## config.mk

```make
export PLATFORM = asap7
export DESIGN_NAME = clk_div_monitor
export DESIGN_NICKNAME = d
export VERILOG_FILES = /design/src/rtl/clk_div_monitor.sv
export SDC_FILE = /design/constraint.sdc
export NUM_CORES = 1
export LEC_CHECK = 0
export ABC_AREA = 1
export BUFFER_PORTS_ARGS = -buffer_cell BUFx2_ASAP7_75t_R
export CAP_MARGIN = 20
export CORE_UTILIZATION = 23
export CORNER = BC
export CTS_CLUSTER_DIAMETER = 50
export CTS_CLUSTER_SIZE = 8
export DETAILED_ROUTE_END_ITERATION = 10
export PLACE_DENSITY = 0.37
export SETUP_SLACK_MARGIN = 5.0
export SLEW_MARGIN = 20
export SYNTH_ARGS = -nofsm -noshare
export SYNTH_HDL_FRONTEND = slang
export SYNTH_SLANG_ARGS = --single-unit
```

## constraint.sdc

```tcl
# times in ps, capacitances in fF
create_clock -name clk -period 290 [get_ports clk]
set_input_delay 29 -clock clk [delete_from_list [all_inputs] [get_ports clk]]
set_output_delay 29 -clock clk [all_outputs]
set_load 0.5 [all_outputs]
```

## src/rtl/clk_div_monitor.sv

```systemverilog
// clk_div_monitor: watches a divided clock from the source clock domain and
// checks its period and high time against the expected ratio N. It raises
// error pulses when a period is wrong, and it raises a lock level after a
// run of good periods.
module clk_div_monitor #(
  parameter int N           = 3,
  parameter int SYNC_STAGES = 2,
  parameter int LOCK_COUNT  = 4,
  parameter int CNT_W       = 8
) (
  input  logic             clk,
  input  logic             rst,
  input  logic             enable,
  input  logic             div_clk_in,
  output logic             meas_valid,
  output logic [CNT_W-1:0] period_cnt,
  output logic [CNT_W-1:0] high_cnt,
  output logic             err_period,
  output logic             err_duty,
  output logic             locked
);

  localparam int RUN_W = $clog2(LOCK_COUNT + 1);

  localparam logic [CNT_W-1:0] CNT_MAX = '1;
  localparam logic [CNT_W-1:0] CNT_ONE = CNT_W'(1);
  localparam logic [CNT_W-1:0] N_VAL   = CNT_W'(N);
  localparam logic [CNT_W-1:0] TIMEOUT = CNT_W'(2 * N);
  localparam logic [CNT_W-1:0] HI_MIN  = CNT_W'(N / 2);
  localparam logic [CNT_W-1:0] HI_MAX  = CNT_W'((N + 1) / 2);
  localparam logic [RUN_W-1:0] RUN_MAX = RUN_W'(LOCK_COUNT);
  localparam logic [RUN_W-1:0] RUN_ONE = RUN_W'(1);

  typedef enum logic [1:0] {
    IDLE,
    ARM,
    MEASURE
  } state_t;

  state_t state, state_next;

  logic [SYNC_STAGES-1:0] sync_q;
  logic                   s;
  logic                   s_d;
  logic                   rise;

  logic [CNT_W-1:0] cyc, cyc_next;
  logic [CNT_W-1:0] hi, hi_next;
  logic [CNT_W-1:0] cyc_inc, hi_inc;
  logic [CNT_W-1:0] period_next, high_next;
  logic [RUN_W-1:0] run, run_next;
  logic             mv_next, ep_next, ed_next, lk_next;
  logic             timeout, good_len, good_duty;

  assign s    = sync_q[SYNC_STAGES-1];
  assign rise = s & ~s_d;

  // cyc doubles as the timeout timer in ARM; both counters saturate
  assign cyc_inc   = (cyc == CNT_MAX) ? cyc : cyc + CNT_ONE;
  assign hi_inc    = (s && (hi != CNT_MAX)) ? hi + CNT_ONE : hi;
  assign timeout   = (cyc >= TIMEOUT);
  assign good_len  = (cyc == N_VAL);
  assign good_duty = (hi >= HI_MIN) && (hi <= HI_MAX);

  // Synchronizer chain for the asynchronous divided clock, plus one delay flop for edge detect
  always_ff @(posedge clk or posedge rst) begin
    if (rst) begin
      sync_q <= '0;
      s_d    <= 1'b0;
    end else begin
      sync_q <= {sync_q[SYNC_STAGES-2:0], div_clk_in};
      s_d    <= s;
    end
  end

  // State register
  always_ff @(posedge clk or posedge rst) begin
    if (rst) begin
      state <= IDLE;
    end else begin
      state <= state_next;
    end
  end

  // Next-state and next-value logic; a rise always beats a coinciding timeout
  always_comb begin
    state_next  = state;
    cyc_next    = cyc;
    hi_next     = hi;
    period_next = period_cnt;
    high_next   = high_cnt;
    run_next    = run;
    mv_next     = 1'b0;
    ep_next     = 1'b0;
    ed_next     = 1'b0;
    lk_next     = locked;

    if (!enable) begin
      state_next = IDLE;
      cyc_next   = '0;
      hi_next    = '0;
      run_next   = '0;
      lk_next    = 1'b0;
    end else begin
      case (state)
        IDLE: begin
          state_next = ARM;
          cyc_next   = CNT_ONE;
          hi_next    = '0;
        end
        ARM: begin
          if (rise) begin
            state_next = MEASURE;
            cyc_next   = CNT_ONE;
            hi_next    = {{(CNT_W-1){1'b0}}, s};
          end else if (timeout) begin
            ep_next  = 1'b1;
            run_next = '0;
            lk_next  = 1'b0;
            cyc_next = CNT_ONE;
          end else begin
            cyc_next = cyc_inc;
          end
        end
        MEASURE: begin
          if (rise) begin
            mv_next     = 1'b1;
            period_next = cyc;
            high_next   = hi;
            cyc_next    = CNT_ONE;
            hi_next     = CNT_ONE;
            if (!good_len) begin
              ep_next  = 1'b1;
              run_next = '0;
              lk_next  = 1'b0;
            end else if (!good_duty) begin
              ed_next  = 1'b1;
              run_next = '0;
              lk_next  = 1'b0;
            end else begin
              run_next = (run == RUN_MAX) ? run : run + RUN_ONE;
              lk_next  = (run_next == RUN_MAX);
            end
          end else if (timeout) begin
            state_next = ARM;
            ep_next    = 1'b1;
            run_next   = '0;
            lk_next    = 1'b0;
            cyc_next   = CNT_ONE;
            hi_next    = '0;
          end else begin
            cyc_next = cyc_inc;
            hi_next  = hi_inc;
          end
        end
        default: begin
          state_next = IDLE;
        end
      endcase
    end
  end

  // Measurement counters, run counter and registered outputs; reset drops locked immediately
  always_ff @(posedge clk or posedge rst) begin
    if (rst) begin
      cyc        <= '0;
      hi         <= '0;
      run        <= '0;
      period_cnt <= '0;
      high_cnt   <= '0;
      meas_valid <= 1'b0;
      err_period <= 1'b0;
      err_duty   <= 1'b0;
      locked     <= 1'b0;
    end else begin
      cyc        <= cyc_next;
      hi         <= hi_next;
      run        <= run_next;
      period_cnt <= period_next;
      high_cnt   <= high_next;
      meas_valid <= mv_next;
      err_period <= ep_next;
      err_duty   <= ed_next;
      locked     <= lk_next;
    end
  end

endmodule
```

# Yosys cells after proc, flatten, opt, wreduce, memory -nomap -nowiden
# Index checks and enable logic that the tools add are counted.
[word_totals]
register_bits = 44
in_bits = 4
word_cells = 90
[classes]
add_sub_neg = 3
n_lt_le_gt_ge = 3
n_eq_ne = 16
mux = 45
bitwise = 2
n_reduce_logical = 9
[op_table]
columns = ["operator", "n"]
rows = [
  ["two-way mux 8 bit", 9],
  ["case mux 8 bit (3 select lines)", 1],
  ["two-way mux 3 bit", 7],
  ["two-way mux 1 bit", 19],
  ["adder 8 x 1 -> 8 bit, second input constant", 2],
  ["case mux 8 bit (2 select lines)", 1],
  ["!= test 3 bit, second input constant", 4],
  ["!= test 5 bit, second input constant", 2],
  ["AND reduction 3 bit", 3],
  ["equality test 8 x 2 -> 1 bit, second input constant", 1],
  ["equality test 8 bit, second input constant", 1],
  ["greater-or-equal comparator 8 x 1 -> 1 bit, second input constant", 1],
  ["greater-or-equal comparator 8 x 3 -> 1 bit, second input constant", 1],
  ["less-or-equal comparator 8 x 2 -> 1 bit, second input constant", 1],
  ["two-way mux 2 bit", 4],
  ["!= test 8 bit, second input constant", 1],
  ["equality test 3 bit, second input constant", 2],
  ["case mux 2 bit (3 select lines)", 1],
  ["case mux 3 bit (2 select lines)", 1],
  ["!= test 4 x 1 -> 1 bit, second input constant", 1],
  ["case mux 1 bit (2 select lines)", 2],
  ["AND reduction 2 bit", 2],
  ["adder 3 x 1 -> 3 bit, second input constant", 1],
  ["!= test 3 x 1 -> 1 bit, second input constant", 1],
  ["8 further kinds", 9],
]

# Logic depth before layout (Yosys ltp)
# Gate-level depths: netlist of run 1.
[logic_depth]
word_depth = 8
depth_mapped = 8
ltp_nobuf = 8

# Worst setup path after synthesis of run 1
# No wires, ideal clock.
[synth_timing]
path_type = "flip-flop to flip-flop"
from = "reg state[0]"
to = "reg period_cnt[0]"
setup_ps = 14.6
arrival_time_ps = 174.4
t_required_ps = 275.4
path_slack_ps = 101.0
path_stages_with_launch = 8
path_buffers = 1
period_less_slack_ps = 189.0
cell_sequence = "DFFASRHQNx1 NAND2x2 INVx1 NAND2x2 NOR2x2 BUFx6f NOR2x1 AO21x2"
[synth_via]
elab_chain_len = 2
[synth_lines]
columns = ["item", "line_no", "rtl"]
rows = [
  ["from (decl)", "40", "state_t state, state_next;"],
  ["from (signal assigned)", "81", "state <= state_next;"],
  ["equality test 2 bit", "105", "case (state)"],
  ["AND reduction 3 bit (no source line)", "--", ""],
  ["to (signal assigned)", "179", "period_cnt <= period_next;"],
  ["to (decl)", "16", "output logic [CNT_W-1:0] period_cnt,"],
]
# No other way between the ends.
# A chain may end at the register's enable or synchronous reset.

# Worst setup path in the final report of run 1
[layout_timing]
from = "reg state[0]"
to = "reg high_cnt[6]"
[layout_via]
elab_chain_len = 2
[layout_lines]
columns = ["item", "line_no", "rtl"]
rows = [
  ["equality test 2 bit", "105", ""],
  ["AND reduction 3 bit (no source line)", "--", ""],
  ["to (signal assigned)", "180", "high_cnt <= high_next;"],
  ["to (decl)", "17", "output logic [CNT_W-1:0] high_cnt,"],
]
# No other way between the ends.

==> results of run 1 <==
-- cells by family after synthesis --
group / Yosys count / share of synthesized area [%]
buf+inv: 56 / 10.6
compound gates: 45 / 16.2
xor+xnor: 2 / 1.07
other cells: 2 / 0.292
flops: 34 / 43.0
simple gates: 86 / 28.8
-- metrics by stage --
step / worst slack (ps) / instances / hold slack, ps / util (%) / area [um^2]
after floorplan: 101 / 262 / 19.0 / - / 31.6
after global placement: 75.4 / 353 / 30.5 / 27.4 / 34.4
after detailed placement: 77.3 / 353 / 30.3 / 27.4 / 34.4
after CTS: 74.4 / 363 / 7.50 / 28.3 / 35.5
after global routing: 64.7 / 363 / 6.25 / 28.3 / 35.5
final: 73.5 / 363 / 8.31 / 28.3 / 35.5
-- layout make-up --
| type | count | area share (%) |
|---|---|---|
| clock buffer | 8 | 2.79 |
| inverter | 45 | 5.79 |
| multi-input combinational | 133 | 38.9 |
| sequential | 34 | 36.3 |
| tap | 82 | 6.74 |
| tie | 39 | 4.81 |
| timing repair buffer | 22 | 4.60 |
-- state kept, by name, summed over array words and instances, names as in the netlist, 2 cells and up --
register,flops
hi,8
run,3
period_cnt,3
state,2
high_cnt,8
cyc,3
sync_q,2
-- power by group --
group | internal, W | switching, W
combinational | 0.0000387 | 0.0000472
sequential | 0.000144 | 0.0000161
clock | 0.0000842 | 0.0000619
-- worst max-delay path: stages (launching register included) --
cell	delay, ps
DFFASRHQNx1	58
NAND2x2	24
INVx1	18
NAND2x2	26
NOR2x2	39
NOR2x1	14
AO21x2	14
-- placed cells by master (no fill, tap or decap), types with 2 or more instances in the layout --
master and count:
BUFx3 2, AOI211x1 2, OA21x2 6, NOR2x1 37
DFFASRHQNx1 34, BUFx4 5, XOR2x2 2, INVx1 41
NAND2x2 2, NOR2x2 4, AOI21x1 12, AO21x1 14
TIELOx1 5, NAND2x1 13, AO21x2 2, NAND3x1 5
AND3x1 12, AND2x2 5, OAI21x1 6, NOR3x1 4
INVx2 3, BUFx2 21, TIEHIx1 34
-- synth_stat cells --
| master | number |
|---|---|
| AND4x2 | 1 |
| BUFx2 | 6 |
| NAND3x1 | 5 |
| OA21x2 | 6 |
| OR3x1 | 1 |
| NOR2x1 | 37 |
| AOI21x1 | 12 |
| DFFASRHQNx1 | 34 |
| AND4x1 | 1 |
| OAI21x1 | 6 |
| TIELOx1 | 1 |
| BUFx6f | 4 |
| AND3x1 | 12 |
| NAND2x2 | 2 |
| INVx2 | 3 |
| INVx1 | 41 |
| XOR2x2 | 2 |
| AO32x1 | 1 |
| NAND2x1 | 13 |
| INVx4 | 1 |
| NOR2x2 | 4 |
| AND2x2 | 5 |
| AO21x1 | 14 |
| AO21x2 | 2 |
| AND2x4 | 1 |
| AOI211x1 | 2 |
| OA211x2 | 1 |
| TIEHIx1 | 1 |
| BUFx4f | 1 |
| NOR3x1 | 4 |
| OAI22x1 | 1 |
-- final timing paths --
path / startpoint / end / cells after the start
setup / recovery: state[0] / high_cnt[6] / 6
hold / removal: div_clk_in / sync_q[0] / 3
setup reg to reg: state[0] / high_cnt[6] / 6
hold reg to reg: sync_q[0] / sync_q[1] / 1
max in group asynchronous: rst / cyc[2] / 3
min in group asynchronous: rst / err_duty / 2
-- layer usage --
metal / share of wire (%) / routed length [um]
M7: 0 / 0
M6: 0 / 0
M5: 3.3 / 18
M4: 5.8 / 32
M3: 45 / 250
M2: 45 / 248
-- what timing repair did --
action | 4_1_cts | 5_1_grt
hold endpoints to repair | 1 | 0
hold buffers | 2 | 0
resized for setup | 0 | 0
==> flow_metrics.env, run 1 <==
export IMPL_area_growth_pct=18.3
export IMPL_vias_per_cell=5.21
export IMPL_power_w=0.000392
export IMPL_synth_area_per_cell_um2=0.133
export IMPL_rrSetupSlack_ps=74
export IMPL_clock_latency_ps=42
export IMPL_final_nets=284
export IMPL_worstSetupStartpointType="flop"
export IMPL_synthDominantCellAreaShare_pct=43.0
export IMPL_synth_area_um2=30.0
export IMPL_htreeDepth=2
export IMPL_clkSlewWorstSetupHoldPaths_ps=16
export IMPL_grt_pass1_vias=1863
export IMPL_fillCellCount=622
export IMPL_grt_pass1_wl_um=920
export IMPL_slew_headroom_pct=67.1
export IMPL_drive_gt1_share_pct=20.6
export IMPL_wl_per_cell_um=1.52
export IMPL_synth_largest_area_cell="DFFASRHQNx1"
export IMPL_crit_path_max_fanout=23
export IMPL_grt_max_degree=24
export IMPL_powerDensity_nw_per_um2=11100
export IMPL_ys_ff_latch=34
export IMPL_rsz0062_at_grt="no"
export IMPL_syn_inst=225
export IMPL_clock_sinks=34
export IMPL_ys_types=31
export IMPL_dp_hpwl_um=417
export IMPL_multi_input_area_um2=13.8
export IMPL_start_util_pct=23.9
export IMPL_setup_viol=0
export IMPL_slew_viol_final=0
export IMPL_grt_use_m2_pct=9.66
export IMPL_diodes=0
export IMPL_die_area_um2=180
export IMPL_period_share_pct=74.6
export IMPL_criticalPathCategory="reg -> reg"
export IMPL_ys_seq_area_share_pct=43.0
export IMPL_worst_slew_pin_slew_ps=105
export IMPL_detailroute_via_count=1891
export IMPL_first_iter_violations=31
export IMPL_fmax_ghz=4.62
export IMPL_finalHoldViolations=0
export IMPL_grt_ovfl_total=0
export IMPL_skew_ps=2.24
export IMPL_finalSetupTns_ps=0
export IMPL_fp_dieH_um=13.4
export IMPL_grt_use_m3_pct=7.45
export IMPL_drv_cap=0
export IMPL_seq_area_um2=12.9
export IMPL_top_usage_layer="M2"
export IMPL_leakage_nw=15.7
export IMPL_gp_congestion=0.507
export IMPL_core_area_um2=126
export IMPL_drc=0
export IMPL_cts_buffers=5
export IMPL_yosys_warnings=1
export IMPL_cts_root_buf="BUFx4"
export IMPL_status="complete, no violations"
export IMPL_min_path_type="in -> reg"
export IMPL_cp_arrival_ps=245
export IMPL_cts_tree="done"
export IMPL_crit_required_ps=318
export IMPL_ir_worst_vdd_v=0.00218
export IMPL_gr_usage_all_layers_pct=4.06
export IMPL_finalWirelength_um=550
export IMPL_period_minus_slack_ps=216
export IMPL_first_pass_iters=3
export IMPL_cp_end_kind="flop"
export IMPL_ys_top_cells_by_area="DFFASRHQNx1 43%, NOR2x1 11%, INVx1 6.0%, AOI21x1 4.7%, AO21x1 4.1%"
export IMPL_die_w_um=13.4
export IMPL_port_buffers=18
export IMPL_use_m4_pct=1.31
export IMPL_clock_path_buffers=2
export IMPL_ios=24
export IMPL_cts_setup_buffers=0
export IMPL_ant_nets=0
export IMPL_placementRows=41
(Power assumes the default switching activity.)
==> run 2, diff against run 1 <==
--- a/config.mk
+++ b/config.mk
@@ -5,7 +5,7 @@
 export SDC_FILE = /design/constraint.sdc
 export NUM_CORES = 1
 export LEC_CHECK = 0
-export ABC_AREA = 1
+export ABC_AREA = 0
 export BUFFER_PORTS_ARGS = -buffer_cell BUFx2_ASAP7_75t_R
 export CAP_MARGIN = 20
 export CORE_UTILIZATION = 23
@@ -13,7 +13,7 @@
 export CTS_CLUSTER_DIAMETER = 50
 export CTS_CLUSTER_SIZE = 8
 export DETAILED_ROUTE_END_ITERATION = 10
-export PLACE_DENSITY = 0.37
+export PLACE_DENSITY = 0.39
 export SETUP_SLACK_MARGIN = 5.0
 export SLEW_MARGIN = 20
 export SYNTH_ARGS = -nofsm -noshare
==> constraint.sdc (replaced) <==
# times in ps, capacitances in fF
create_clock -name clk -period 180 [get_ports clk]
set_input_delay 18 -clock clk [delete_from_list [all_inputs] [get_ports clk]]
set_output_delay 18 -clock clk [all_outputs]
set_load 0.5 [all_outputs]
==> flow_metrics.env, run 2 <==
export IMPL_status="complete, no violations"
export IMPL_first_pass_iters=4
export IMPL_ios=24
export IMPL_skew_ps=1.77
export IMPL_ir_worst_vdd_v=0.00521
export IMPL_crit_path_max_fanout=4
export IMPL_ys_ff_latch=34
export IMPL_synth_largest_area_cell="DFFASRHQNx1"
export IMPL_final_nets=292
export IMPL_slew_headroom_pct=70.4
export IMPL_clock_path_buffers=2
export IMPL_min_path_type="in -> async"
export IMPL_power_w=0.000594
export IMPL_first_iter_violations=46
export IMPL_clock_sinks=34
export IMPL_ant_nets=0
export IMPL_worst_slack_ps=0.338
export IMPL_rrSetupSlack_ps=0.3
export IMPL_r2r_end="run[0]"
export IMPL_syn_inst=200
export IMPL_ys_top_cells_by_area="DFFASRHQNx1 46%, INVx1 5.2%, OA21x2 5.1%, NAND2x1 5.0%, NOR2x1 3.5%"
export IMPL_gp_congestion=0.517
export IMPL_fp_dieH_um=13.0
export IMPL_worstReg2RegStart="hi[0]"
export IMPL_synthDominantCellAreaShare_pct=46.2
export IMPL_period_share_pct=99.8
export IMPL_criticalPathCategory="reg -> reg"
export IMPL_placement_cell_area_um2=34.6
export IMPL_gr_usage_all_layers_pct=4.12
export IMPL_leakage_nw=20.1
export IMPL_powerDensity_nw_per_um2=16200
export IMPL_crit_required_ps=209
export IMPL_grt_ovfl_total=0
export IMPL_period_minus_slack_ps=180
export IMPL_dpl_worst_slack_ps=0.0496
export IMPL_synth_area_um2=27.9
export IMPL_clock_latency_ps=41
export IMPL_area_growth_pct=31.0
export IMPL_setup_viol=0
export IMPL_synth_area_per_cell_um2=0.139
export IMPL_synth_most_common_cell="DFFASRHQNx1"
export IMPL_port_buffers=18
export IMPL_wl_per_cell_um=1.43
export IMPL_ys_types=42
export IMPL_multi_input_area_um2=12.1
export IMPL_die_w_um=13.0
export IMPL_layoutNonFillerInstCount=369
export IMPL_finalHoldViolations=0
export IMPL_diodes=0
export IMPL_placementRows=40
export IMPL_grt_max_degree=24
export IMPL_finalWirelength_um=526
export IMPL_hold_slack_ps=6.14
export IMPL_detailroute_via_count=1930
export IMPL_drive_gt1_share_pct=40.1
export IMPL_start_util_pct=23.6
export IMPL_drc=0
export IMPL_htreeDepth=2
export IMPL_r2r_cells=5
export IMPL_vias_per_cell=5.23
export IMPL_layout_common_cells="34 x DFFASRHQNx1, 34 x TIEHIx1, 32 x INVx1"
export IMPL_place_inst=350
export IMPL_rsz0062_at_grt="yes"
export IMPL_drv_cap=0
export IMPL_yosys_warnings=1
export IMPL_synth_commonest_cells="34 x DFFASRHQNx1, 33 x INVx1, 16 x NAND2x1, 14 x OA21x2, 11 x NOR2x1"
export IMPL_cts_root_buf="BUFx4"
export IMPL_slowest_delay_ps=51
export IMPL_cts_tree="done"
export IMPL_fillCellCount=595
export IMPL_clkSlewWorstSetupHoldPaths_ps=16
export IMPL_worst_slew_pin_slew_ps=94.7
export IMPL_ys_seq_area_share_pct=46.2
export IMPL_async_flop_share_pct=100
export IMPL_cts_buffers=5
export IMPL_worstSetupStartpointType="flop"
export IMPL_fmax_ghz=5.57
export IMPL_grt_pass1_vias=1864
export IMPL_grt_pass1_wl_um=876
export IMPL_seq_area_um2=12.9
export IMPL_reg_top3="hi (8), high_cnt (8)"
export IMPL_cp_end_kind="flop"
export IMPL_cp_arrival_ps=208
export IMPL_stdcell_area_um2=36.5
export IMPL_die_area_um2=169
export IMPL_slew_viol_final=0
export IMPL_ys_flop_type="DFFASRHQNx1"
export IMPL_dp_hpwl_um=398
export IMPL_core_area_um2=118
export IMPL_critPathSlowestCell="DFFASRHQNx1"
export IMPL_path_cells="XOR2x2 -> AND4x1 -> AND4x2 -> OA21x2 -> AO21x2"
[run 2: changes by cell type after synthesis, sizes merged, moves of 5 or more]
cell,delta
OA21,+8
OR3,+11
NOR2,-28
AO21,-5
INV,-9
AOI21,-11
NAND3,-5
AND3,-5
[run 2: where the power goes]
part / internal (W) / switching [W] / total [W] / leakage, nW
combinational: 0.0000696 / 0.0000642 / 0.000134 / 15.8
clock: 0.000136 / 0.0000984 / 0.000234 / 0.805
sequential: 0.000217 / 0.00000915 / 0.000226 / 3.58
total: 0.000422 / 0.000172 / 0.000594 / 20.1
[run 2: worst max path at each step]
| stage | from | endpoint | cells after the start |
|---|---|---|---|
| 2_1_floorplan | hi[1] | hi[7] | 6 |
| 3_3_place_gp | hi[1] | run[0] | 5 |
| 3_5_place_dp | hi[1] | run[2] | 6 |
| 4_1_cts | hi[0] | run[2] | 6 |
| 5_1_grt | hi[0] | run[2] | 6 |
| 6_report | hi[0] | run[0] | 5 |
[run 2: what timing repair did]
| item | in CTS | in global routing |
|---|---|---|
| hold buffers | 5 | 0 |
| endpoints found under the hold margin | 15 | 0 |
| gates cloned | 0 | 0 |
| pin swaps | 5 | 10 |
| setup buffers | 4 | 2 |
| gates resized for setup | 0 | 2 |
| setup endpoints to repair | 7 | 11 |
[run 2: cells by family after synthesis]
logic type / synth area share (%)
buffers and inverters: 10.2
other: 0.314
flip-flops: 46.2
AND/OR/NAND/NOR: 23.2
XOR/XNOR: 1.15
AO/OA/AOI/OAI: 18.9
[run 2: final cells by class]
cell class	instances	share of cell area, %
multi-input cells	115	33.0
clock buffers	8	2.71
repair buffers	57	13.4
tie cells	39	4.67
flip-flops and latches	34	35.3
well taps	80	6.38
inverters	36	4.55
[run 2: layer usage]
layer,up-vias,wire length [um],track usage (%)
M5,0,16,1.36
M7,-,0,0
M6,0,0,0
M2,1081,245,9.78
M1,790,-,-
M3,42,241,7.65
M4,17,22,1.48
[run 2: critical path: cells and delay by family, from the launching register on]
| kind | cells | cell delay (ps) |
|---|---|---|
| AOI/OAI and AO/OA | 2 | 32 |
| xor gates and xnor gates | 1 | 28 |
| DFF | 1 | 51 |
| and+or+nand+nor | 2 | 56 |
[run 2: stage by stage]
step                      setup TNS, ps  util, %
after global routing              -12.3     30.9
final                                 0     30.9
after detailed placement              0     29.2
after global placement                0     29.2
after floorplan                   -11.4        -
after CTS                             0     30.7
==> run 3, diff against run 2 <==
==> constraint.sdc (replaced) <==
# times in ps, capacitances in fF
create_clock -name clk -period 145 [get_ports clk]
set_input_delay 14.5 -clock clk [delete_from_list [all_inputs] [get_ports clk]]
set_output_delay 14.5 -clock clk [all_outputs]
set_load 0.5 [all_outputs]
==> flow_metrics.env, run 3 (synthesized netlist as in run 2, its figures left out) <==
export IMPL_critPathSlowestCell="DFFASRHQNx1"
export IMPL_crit_path_frequent_cell="OAI21x1"
export IMPL_power_w=0.000685
export IMPL_slew_viol_final=0
export IMPL_cts_buffers=5
export IMPL_dp_hpwl_um=412
export IMPL_fmax_ghz=5.62
export IMPL_core_area_um2=118
export IMPL_die_w_um=13.0
export IMPL_critPathTopFamily="simple AND/OR/NAND/NOR gates"
export IMPL_m4_length_um=24
export IMPL_drive_gt1_share_pct=46.7
export IMPL_detailroute_via_count=2027
export IMPL_grt_use_m3_pct=8.02
export IMPL_layout_commonest_cell="BUFx3"
export IMPL_leakage_nw=22.6
export IMPL_violations="negative hold slack, negative setup slack"
export IMPL_worstSetupStartpointType="flop"
export IMPL_r2r_cells=6
export IMPL_crit_required_ps=172
export IMPL_diodes=0
export IMPL_grt_use_m2_pct=10.2
export IMPL_top_usage_layer="M2"
export IMPL_port_buffers=18
export IMPL_drc=0
export IMPL_ant_nets=0
export IMPL_finalSetupTns_ps=-677
export IMPL_cp_arrival_ps=205
export IMPL_clkSlewWorstSetupHoldPaths_ps=15
export IMPL_gp_congestion=0.518
export IMPL_dpl_worst_slack_ps=-33.8
export IMPL_clock_sinks=34
export IMPL_grt_pass1_vias=1972
export IMPL_clock_path_buffers=2
export IMPL_placement_cell_area_um2=35.9
export IMPL_routed_wl_m3_um=255
export IMPL_start_util_pct=23.6
export IMPL_finalHoldViolations=2
export IMPL_cp_depth=6
export IMPL_crit_buf_inv=1
export IMPL_fillCellCount=616
export IMPL_worst_slew_pin_slew_ps=80.8
export IMPL_clock_latency_ps=41
export IMPL_setup_viol=29
export IMPL_wl_m2_um=248
export IMPL_drv_cap=0
export IMPL_layout_common_cells="49 x BUFx3, 34 x DFFASRHQNx1, 34 x TIEHIx1"
export IMPL_stdcell_area_um2=38.6
export IMPL_period_minus_slack_ps=178
export IMPL_hold_slack_ps=-0.160
export IMPL_worst_slack_ps=-33.0
export IMPL_gr_usage_all_layers_pct=4.32
export IMPL_criticalPathCategory="reg -> reg"
export IMPL_wl_per_cell_um=1.42
export IMPL_grt_max_degree=35
export IMPL_rsz0062_at_grt="yes"
export IMPL_final_nets=310
export IMPL_use_m4_pct=1.48
export IMPL_vias_per_cell=5.25
export IMPL_cts_root_buf="BUFx4"
export IMPL_status="complete, but fails checks"
export IMPL_cp_end_kind="flop"
export IMPL_slew_headroom_pct=74.7
export IMPL_placementRows=40
export IMPL_htreeDepth=2
export IMPL_first_pass_iters=3
export IMPL_crit_path_max_fanout=4
export IMPL_grt_pass1_wl_um=925
export IMPL_ios=24
export IMPL_period_share_pct=123
export IMPL_path_cells="XOR2x2 -> AND4x1 -> AND4x2 -> BUFx3 -> OAI21x1 -> OAI21x1"
export IMPL_ir_worst_vdd_v=0.00506
export IMPL_first_iter_violations=47
export IMPL_grt_ovfl_total=0
export IMPL_finalWirelength_um=547
export IMPL_cts_tree="done"
export IMPL_area_growth_pct=38.5
export IMPL_die_area_um2=169
export IMPL_slowest_delay_ps=50
export IMPL_fp_dieH_um=13.0
export IMPL_reg_top3="hi (8), high_cnt (8)"
export IMPL_skew_ps=2.44
export IMPL_min_path_type="in -> async"
export IMPL_powerDensity_nw_per_um2=17700
-- run 3: metrics by stage --
step | cells | util, %
3_5_place_dp | 365 | 30.3
5_1_grt | 386 | 32.6
3_3_place_gp | 365 | 30.3
6_report | 386 | 32.6
2_1_floorplan | 237 | -
4_1_cts | 385 | 32.1
-- run 3: repair_timing --
action | 4_1_cts | 5_1_grt
pin swaps | 23 | 13
resized for setup | 7 | 10
endpoints found under the hold margin | 1 | 0
hold buffers | 3 | 0
setup buffers | 10 | 2
endpoints found under the setup margin | 31 | 31
-- run 3: report_power, final --
part	switching [W]	total (W)	internal [W]
clock network	0.000117	0.000218	0.000100
registers	0.0000127	0.000282	0.000269
logic	0.0000839	0.000185	0.000101
total	0.000214	0.000685	0.000471
-- run 3: final cells by class --
cell class | instances | area (um^2) | area share, %
sequential | 34 | 12.9 | 33.4
multi-input combinational | 115 | 12.8 | 33.1
timing repair buffer | 75 | 6.60 | 17.1
tap | 80 | 2.33 | 6.04
tie | 39 | 1.71 | 4.42
inverter | 36 | 1.66 | 4.30
clock buffer | 7 | 0.656 | 1.70
-- run 3: layer usage --
metal | share of wire, % | up-vias
M2 | 45 | 1133
M4 | 4.4 | 18
M3 | 47 | 51
M6 | 0 | 0
M5 | 3.1 | 0
M7 | 0 | -
M1 | - | 825
-- run 3: path summary, 6_finish.rpt --
| check | slack (ps) | from | to |
|---|---|---|---|
| worst max-delay path | -33 | hi[1] | run[2] |
| worst min-delay path | -0.2 | rst | period_cnt[0] |
| worst max register to register | -33 | hi[1] | run[2] |
| worst min register to register | 30 | sync_q[0] | sync_q[1] |
| max in group asynchronous | 126 | rst | sync_q[0] |
| min in group clk | 4 | enable | cyc[0] |
-- run 3: worst register-to-register path, delay by kind of cell (launching register included) --
| family | cells | stage delay [ps] |
|---|---|---|
| AND/OR/NAND/NOR | 2 | 54 |
| flip-flops | 1 | 50 |
| buffers and inverters | 1 | 16 |
| AO/OA/AOI/OAI | 2 | 15 |
| XOR/XNOR | 1 | 29 |
